`config.mk`:
```
export PLATFORM = asap7
export DESIGN_NAME = frame_bank_scheduler
export DESIGN_NICKNAME = d
export VERILOG_FILES = /design/src/rtl/frame_sched_pkg.sv /design/src/rtl/vsync_edge_detect.sv /design/src/rtl/frame_bank_scheduler.sv
export SDC_FILE = /design/constraint.sdc
export NUM_CORES = 1
export LEC_CHECK = 0
export BUFFER_PORTS_ARGS = -buffer_cell BUFx3_ASAP7_75t_R
export CAP_MARGIN = 15
export CORE_UTILIZATION = 50
export CORNER = TC
export DETAILED_ROUTE_END_ITERATION = 6
export GPL_TIMING_DRIVEN = 0
export MAX_ROUTING_LAYER = M5
export PLACE_DENSITY = 0.87
export SYNTH_ARGS = -nofsm -noshare
export SYNTH_HDL_FRONTEND = slang
export SYNTH_SLANG_ARGS = --single-unit
export TNS_END_PERCENT = 50
```
`constraint.sdc`:
```
# times in ps, capacitances in fF
create_clock -name clk -period 240 [get_ports clk]
set_clock_uncertainty 10 [all_clocks]
set_input_delay 24 -clock clk [delete_from_list [all_inputs] [get_ports clk]]
set_output_delay 24 -clock clk [all_outputs]
set_load 10 [all_outputs]
```
`src/rtl/frame_sched_pkg.sv`:
```
// Shared types and default widths for the frame bank scheduler and its
// capture/display front-ends.
package frame_sched_pkg;

  typedef enum logic [1:0] {
    ST_IDLE = 2'd0,
    ST_WR   = 2'd1,
    ST_RD   = 2'd2,
    ST_SWAP = 2'd3
  } fbs_state_e;

  typedef logic bank_t;

  localparam int unsigned FBS_ADDR_W = 16;
  localparam int unsigned FBS_DATA_W = 16;

endpackage

```
`src/rtl/vsync_edge_detect.sv`:
```
// One-cycle pulse on the transition of the filtered VSYNC into its active level.
module vsync_edge_detect #(
  parameter logic VSYNC_ACTIVE = 1'b0
) (
  input  logic clk,
  input  logic reset,
  input  logic vsync_in,
  output logic vsync_edge
);

  logic vsync_prev_q;

  always_ff @(posedge clk) begin
    if (reset) vsync_prev_q <= ~VSYNC_ACTIVE;
    else       vsync_prev_q <= vsync_in;
  end

  assign vsync_edge = (vsync_in == VSYNC_ACTIVE) && (vsync_prev_q != VSYNC_ACTIVE);

endmodule

```
`src/rtl/frame_bank_scheduler.sv`:
```
// Arbitrates the single frame-memory port between capture writes and display reads,
// double-buffering two banks swapped on VSYNC. Optional mem_ack timeout: FBS_TIMEOUT_EN.
module frame_bank_scheduler
  import frame_sched_pkg::*;
#(
  parameter int unsigned ADDR_W       = FBS_ADDR_W,
  parameter int unsigned DATA_W       = FBS_DATA_W,
  parameter logic        VSYNC_ACTIVE = 1'b0,
  parameter int unsigned MAX_RD_BURST = 4,
  parameter int unsigned TIMEOUT_CYC  = 255
) (
  input  logic              clk,
  input  logic              reset,
  input  logic              vsync_in,
  input  logic              wr_req,
  input  logic [ADDR_W-1:0] wr_addr,
  input  logic [DATA_W-1:0] wr_data,
  output logic              wr_ack,
  input  logic              rd_req,
  input  logic [ADDR_W-1:0] rd_addr,
  output logic              rd_ack,
  output logic [DATA_W-1:0] rd_data,
  output logic              mem_req,
  output logic              mem_we,
  output logic [ADDR_W:0]   mem_addr,
  output logic [DATA_W-1:0] mem_wdata,
  input  logic              mem_ack,
  input  logic [DATA_W-1:0] mem_rdata,
  output logic              disp_bank,
  output logic              swap_overrun,
  output logic              mem_err
);

  localparam int unsigned STREAK_W = 4;

  if (MAX_RD_BURST < 1 || MAX_RD_BURST > 15 || TIMEOUT_CYC < 1) begin : g_param_check
    $error("frame_bank_scheduler: parameter out of range");
  end

  fbs_state_e          state_q, state_d;
  bank_t               disp_bank_q, disp_bank_d;
  logic [STREAK_W-1:0] rd_streak_q, rd_streak_d;
  logic                swap_pending_q, swap_pending_d;
  logic                swap_overrun_q, swap_overrun_d;
  logic                mem_we_q, mem_we_d;
  logic [ADDR_W:0]     mem_addr_q, mem_addr_d;
  logic [DATA_W-1:0]   mem_wdata_q, mem_wdata_d;
  logic                wr_ack_q, wr_ack_d;
  logic                rd_ack_q, rd_ack_d;
  logic [DATA_W-1:0]   rd_data_q, rd_data_d;
  logic                swap_clr;
  logic                vsync_edge;
  logic                xfer_abort;
  logic                in_xfer;

  vsync_edge_detect #(.VSYNC_ACTIVE(VSYNC_ACTIVE)) u_vsync_edge (
    .clk        (clk),
    .reset      (reset),
    .vsync_in   (vsync_in),
    .vsync_edge (vsync_edge)
  );

  assign in_xfer = (state_q == ST_WR) || (state_q == ST_RD);

`ifdef FBS_TIMEOUT_EN
  localparam int unsigned TO_W = $clog2(TIMEOUT_CYC + 1);
  logic [TO_W-1:0] to_cnt_q;
  logic            mem_err_q;

  // Counter holds the number of elapsed WR/RD cycles; abort ends the TIMEOUT_CYC-th one.
  assign xfer_abort = in_xfer && !mem_ack && (to_cnt_q == TO_W'(TIMEOUT_CYC - 1));

  always_ff @(posedge clk) begin
    if (reset) begin
      to_cnt_q  <= '0;
      mem_err_q <= 1'b0;
    end else begin
      to_cnt_q <= in_xfer ? to_cnt_q + 1'b1 : '0;
      if (xfer_abort) mem_err_q <= 1'b1;
    end
  end

  assign mem_err = mem_err_q;
`else
  assign xfer_abort = 1'b0;
  assign mem_err    = 1'b0;
`endif

  always_comb begin
    state_d     = state_q;
    disp_bank_d = disp_bank_q;
    rd_streak_d = rd_streak_q;
    mem_we_d    = mem_we_q;
    mem_addr_d  = mem_addr_q;
    mem_wdata_d = mem_wdata_q;
    wr_ack_d    = 1'b0;
    rd_ack_d    = 1'b0;
    rd_data_d   = rd_data_q;
    swap_clr    = 1'b0;

    case (state_q)
      ST_IDLE: begin
        if (swap_pending_q) begin
          state_d = ST_SWAP;
        end else if (rd_req && (!wr_req || rd_streak_q < STREAK_W'(MAX_RD_BURST))) begin
          state_d     = ST_RD;
          mem_we_d    = 1'b0;
          mem_addr_d  = {disp_bank_q, rd_addr};
          rd_streak_d = wr_req ? rd_streak_q + 4'd1 : '0;
        end else if (wr_req) begin
          state_d     = ST_WR;
          mem_we_d    = 1'b1;
          mem_addr_d  = {~disp_bank_q, wr_addr};
          mem_wdata_d = wr_data;
          rd_streak_d = '0;
        end
      end
      ST_WR, ST_RD: begin
        if (mem_ack || xfer_abort) begin
          state_d = ST_IDLE;
          if (state_q == ST_WR) begin
            wr_ack_d = 1'b1;
          end else begin
            rd_ack_d = 1'b1;
            if (mem_ack) rd_data_d = mem_rdata;
          end
        end
      end
      ST_SWAP: begin
        disp_bank_d = ~disp_bank_q;
        rd_streak_d = '0;
        swap_clr    = 1'b1;
        state_d     = ST_IDLE;
      end
      default: state_d = ST_IDLE;
    endcase

    // A new edge in the swap cycle re-arms the swap rather than counting as an overrun.
    swap_pending_d = vsync_edge | (swap_pending_q & ~swap_clr);
    swap_overrun_d = swap_overrun_q | (vsync_edge & swap_pending_q & ~swap_clr);
  end

  always_ff @(posedge clk) begin
    if (reset) begin
      state_q        <= ST_IDLE;
      disp_bank_q    <= 1'b0;
      rd_streak_q    <= '0;
      swap_pending_q <= 1'b0;
      swap_overrun_q <= 1'b0;
      mem_we_q       <= 1'b0;
      mem_addr_q     <= '0;
      mem_wdata_q    <= '0;
      wr_ack_q       <= 1'b0;
      rd_ack_q       <= 1'b0;
      rd_data_q      <= '0;
    end else begin
      state_q        <= state_d;
      disp_bank_q    <= disp_bank_d;
      rd_streak_q    <= rd_streak_d;
      swap_pending_q <= swap_pending_d;
      swap_overrun_q <= swap_overrun_d;
      mem_we_q       <= mem_we_d;
      mem_addr_q     <= mem_addr_d;
      mem_wdata_q    <= mem_wdata_d;
      wr_ack_q       <= wr_ack_d;
      rd_ack_q       <= rd_ack_d;
      rd_data_q      <= rd_data_d;
    end
  end

  assign mem_req      = in_xfer;
  assign mem_we       = mem_we_q;
  assign mem_addr     = mem_addr_q;
  assign mem_wdata    = mem_wdata_q;
  assign wr_ack       = wr_ack_q;
  assign rd_ack       = rd_ack_q;
  assign rd_data      = rd_data_q;
  assign disp_bank    = disp_bank_q;
  assign swap_overrun = swap_overrun_q;

endmodule
```
==> results of run 1 <==
## report_power, final
group | switching [mW] | internal, mW | leakage, nW | total [mW]
clock network | 0.128 | 0.176 | 3.28 | 0.304
logic | 0.182 | 0.147 | 45.0 | 0.329
registers | 0.0196 | 0.339 | 13.6 | 0.359
## flip-flops by register name, indices dropped and copies added (netlist names)
name and flops:
disp_bank 1, mem_addr 17, mem_wdata 16, mem_we 1, rd_ack 1, rd_data 16, rd_streak_q 3, state_q 2
swap_overrun 1, swap_pending_q 1, u_vsync_edge.vsync_prev_q 1, wr_ack 1
## cell families after synthesis
group	share of synthesized area (%)
AOI/OAI and AO/OA	26.7
xor gates and xnor gates	1.18
buffers and inverters	12.2
DFF	43.8
other	0.108
and+or+nand+nor	16.0
## area by class of cell
cell class	count	area, µm²	area share (%)
multi-input combinational	170	17.9	28.3
tap	66	1.92	3.04
buffer	25	2.41	3.80
sequential	61	17.8	28.1
clock inverter	3	0.306	0.483
clock buffer	13	2.08	3.29
timing repair buffer	221	18.1	28.5
inverter	64	2.81	4.44
tie	1	0.0437	0.0690
## worst paths after layout
kind	from	endpoint	slack (ps)	cells past startpoint
max	state_q[0]	mem_req	2	3
min	reset	swap_overrun	5	5
max reg2reg	state_q[1]	mem_addr[5]	2	6
min reg2reg	u_vsync_edge.vsync_prev_q	swap_pending_q	56	2
## metrics by stage
| stage | util, % | std cells | instance area (µm²) | TNS [ps] |
|---|---|---|---|---|
| final | 79.3 | 624 | 63.4 | 0 |
| after global routing | 79.3 | 624 | 63.4 | -47.2 |
| after CTS | 78.8 | 622 | 62.9 | 0 |
| after detailed placement | 66.9 | 511 | 53.4 | -20.2 |
| after global placement | 66.9 | 511 | 53.4 | -10.1 |
| after floorplan | - | 321 | 40.6 | 0 |
## layout by cell type, fill, tap and decap left out, types with 2 or more instances in the layout
master and count:
OA21x2 5, XNOR2x2 2, AND4x1 4, NAND2x1 49, INVx1 63, BUFx24 3, BUFx3 134, OA211x2 68
AND2x2 3, BUFx2 112, AND3x1 4, BUFx4f 3, OR2x2 2, OAI21x1 2, BUFx6f 7, AO21x1 18
INVx6 2, NOR2x1 3, DFFHQNx1 61
## worst min-delay path: stages
cell and delay [ps]:
BUFx2 13, BUFx3 16, BUFx2 19, AOI21x1 8
BUFx2 17
## what timing repair did
action,CTS,global route
hold endpoints to repair,56,0
cloned,0,1
setup buffers,5,1
gates resized for setup,4,11
setup endpoints to repair,25,28
pin swaps,0,1
hold buffers,90,0
## per-layer routing
layer | vias up | share of wire [%] | routed length (µm)
M1 | 1524 | - | -
M7 | - | 0 | 0
M3 | 282 | 47 | 516
M6 | 0 | 0 | 0
M4 | 68 | 11 | 123
M2 | 1915 | 36 | 399
M5 | 0 | 5.0 | 55
==> results.cfg, run 1 <==
[worst_setup_path]
start_kind = flip-flop
critPathArrivalTime_ps = 204
crit_type = flip-flop to output pin
slowest_delay_ps = 59
cp_common_cell = BUFx6f
worstSetupEndpointType = output pin
path_buf_inv = 2
path_cells = BUFx6f -> XOR2x2 -> BUFx6f
cp_top_family = flip-flops
cp.required_ps = 206
worst-path-max-fanout = 6
crit_path_top_delay_cell = DFFHQNx1

[sta]
setup_ws_ps = 1.61
finalMaxSlewViolations = 0
hold_violations = 0
holdWs_ps = 4.93
clock.fmax_mhz = 4190
period_share_pct = 99.3
fin_crit_ps = 238
slew_headroom_pct = 82.6
setup_violations = 0
rsz0062_at_grt = true
tightestPinTransition_ps = 55.8

[power_and_ir_drop]
power_mw = 0.992
p_per_area_nw_per_um2 = 15700
p_leak_nw = 62.0
ir_drop_v = 0.00561

[yosys]
ys.flop_type = DFFHQNx1
syn_inst = 321
seq_area_frac_synth_pct = 43.8
syn_nets = 391
syn_avg_cell_area_um2 = 0.127
synth_cell_type_count = 28
netlist_area_um2 = 40.6
ys_warn_count = 1
async_flop_share_pct = 0
yosysTopAreaCell = DFFHQNx1
ys_seq_elements = 61
yosysMostFrequentCell = OA211x2
synth_top_area_share_pct = 43.8
yosys-top-cells-count = OA211x2, INVx1, DFFHQNx1
synth_area_leaders = DFFHQNx1, OA211x2, NAND2x1

[detailed_routing]
avgViaCountPerCell = 6.07
via_count = 3789
postRouteAntennaNets = 0
wire_per_inst_um = 1.76
wirelength_um = 1100
drt_iter0_drc = 72
drcViolationCount = 0
first_pass_iters = 2

[floorplan]
io_pins = 126
die_area_um2 = 121
initial_core_util_pct = 50.9
rows = 33
core_area_um2 = 79.9
die_x_um = 11.0
die_height_um = 11.0

[global_routing]
grt_max_degree = 13
m4_usage_pct = 4.26
grtUsagem3_pct = 22.4
grt_pass1_wl_um = 1740
grt_pass1_vias = 3735
use_m2_pct = 23.0
grt_use_total_pct = 14.5
top_usage_layer = M2
overflow = 0

[placed_design]
port_buffers = 124
place_ws_ps = -3.02
hpwl_um = 702
place_congestion = 0.562

[clock_network]
insertion_delay_ps = 64
cts-root-buf = BUFx2
clkTransAtPathRegs_ps = 37
clock-sinks = 61
cts_buffers = 9
h-tree-depth = 3
cts_buffer_depth = 2
cts_tree = built

[outcome]
status = finished clean

[cells_and_area]
area_growth_pct = 55.9
nets = 623
antenna_cells = 0
drive_gt1_share_pct = 62.4
fillers = 339

[flow_run]
drv_cap = 0

[worst_hold_path]
hp-class = input port to flip-flop
No activity file was read; power rests on OpenSTA's default activity.
==> run 2: changes to the inputs <==
- CELL_PAD_IN_SITES_DETAIL_PLACEMENT: unset -> 2
- CELL_PAD_IN_SITES_GLOBAL_PLACEMENT: unset -> 2
- CORE_ASPECT_RATIO: unset -> 0.7
- CORE_UTILIZATION: 50 -> 30
- PLACE_DENSITY: 0.87 -> 0.86
==> results.cfg, run 2 (synthesis gave the netlist of run 1 again) <==
[sta]
hold_violations = 0
fin_crit_ps = 238
finalMaxSlewViolations = 0
setup_ws_ps = 1.74
rsz0062_at_grt = true
slew_headroom_pct = 81.1
tightestPinTransition_ps = 60.5
clock.fmax_mhz = 4200
period_share_pct = 99.3
holdWs_ps = 7.19
setup_violations = 0

[power_and_ir_drop]
seq_power_share_pct = 38.8
ir_drop_v = 0.00313
p_int_mw = 0.602
p_leak_nw = 61.4
clkPwrFrac_pct = 24.6
pwr-share-comb_pct = 36.6
net-switching-power_mw = 0.327
switching_share_pct = 35.2
p_per_area_nw_per_um2 = 14800

[placed_design]
place_area_um2 = 53.5
placed_cells = 515
place_congestion = 0.620
hpwl_um = 904
place_ws_ps = -7.80
port_buffers = 124

[detailed_routing]
m2_length_um = 588
avgViaCountPerCell = 6.23
wire_per_inst_um = 2.41
drt_iter0_drc = 69
first_pass_iters = 4
drcViolationCount = 0
via_count = 3902
wirelength_um = 1510
route.m3.wl_um = 712
wl_m4_um = 145
postRouteAntennaNets = 0

[global_routing]
grt_use_total_pct = 12.5
grt_max_degree = 11
overflow = 0
grt_pass1_wl_um = 2210
grt_pass1_vias = 4040

[floorplan]
io_pins = 126
initial_core_util_pct = 31.0
die_height_um = 11.7
die_area_um2 = 187
core_area_um2 = 131
die_x_um = 15.9
rows = 35

[worst_hold_path]
hp-class = input port to flip-flop
hold_depth = 4

[worst_setup_path]
critPathArrivalTime_ps = 277
worst-path-max-fanout = 10
cp-startpoint = state_q[0]
start_kind = flip-flop
endpoint = mem_addr[14]
cp.required_ps = 279
rr_worst_depth = 6
worstSetupEndpointType = flip-flop
r2r-end = mem_addr[14]
r2r_slack_ps = 2
crit_type = flip-flop to flip-flop
r2r_start = state_q[0]

[clock_network]
cts_tree = built
cts_buffer_depth = 2
clock-sinks = 61
cts-root-buf = BUFx4
h-tree-depth = 3
cts_buffers = 9
clkTransAtPathRegs_ps = 22
insertion_delay_ps = 62

[cells_and_area]
antenna_cells = 0
fin_cells = 626
final_common_cell = BUFx3
fin_util_pct = 48.0
mostFrequentLayoutCells = BUFx3, BUFx2, OA211x2, INVx1, DFFHQNx1
largest_reg_flops = 17
area_growth_pct = 54.9
stdcell_area_um2 = 62.9
regArea_um2 = 17.8
drive_gt1_share_pct = 62.1
nets = 622
multi_input_area_um2 = 17.8
fillers = 919

[outcome]
status = finished clean

[flow_run]
drv_cap = 0
run 2: worst min-delay path by stage:
stage                           from            to  slack, ps
after detailed placement       reset  swap_overrun         28
after global routing        vsync_in  swap_overrun          6
after CTS                 wr_addr[1]   mem_addr[1]        0.5
after global placement         reset  swap_overrun         28
after floorplan                reset  swap_overrun          9
final                        mem_ack        rd_ack          7
run 2: worst max-delay path, cell delays in order (launching register included):
cell,delay [ps]
DFFHQNx1,60
BUFx6f,23
AND3x4,31
OAI21x1,26
BUFx6f,33
NAND2x1,12
OA211x2,28
run 2: final cells by class:
cell class	instances	share of cell area (%)
plain buffers	25	4.31
flip-flops and latches	61	28.3
well taps	70	3.24
tie cells	1	0.0695
repair buffers	220	28.7
clock inverters	2	0.278
inverters	64	4.47
clock buffers	13	2.34
multi-input cells	170	28.4
run 2: through the flow:
step,setup TNS [ps],power [mW]
after floorplan,0,0.582
after CTS,0,0.912
after global placement,-30.3,0.663
final,0,0.929
after detailed placement,-75.3,0.667
after global routing,-104,0.954
run 2: power groups by stage:
stage / Clock [mW] / Sequential (mW) / Combinational, mW
2_1_floorplan: 0 / 0.370 / 0.212
6_report: 0.228 / 0.361 / 0.340
3_3_place_gp: 0 / 0.371 / 0.292
3_5_place_dp: 0 / 0.372 / 0.295
4_1_cts: 0.229 / 0.360 / 0.323
5_1_grt: 0.240 / 0.362 / 0.351
run 2: per-layer routing:
metal / global-route usage (%) / share of wire [%]
M4: 4.04 / 9.6
M5: 3.10 / 4.4
M2: 20.1 / 39
M6: - / 0
M3: 19.4 / 47
M7: - / 0
run 2: repair_timing:
item / CTS / global route
setup buffers: 2 / 4
resized for setup: 5 / 18
gates cloned: 0 / 3
hold buffers: 85 / 2
endpoints found under the setup margin: 27 / 39
pin swaps: 0 / 3
endpoints found under the hold margin: 54 / 2
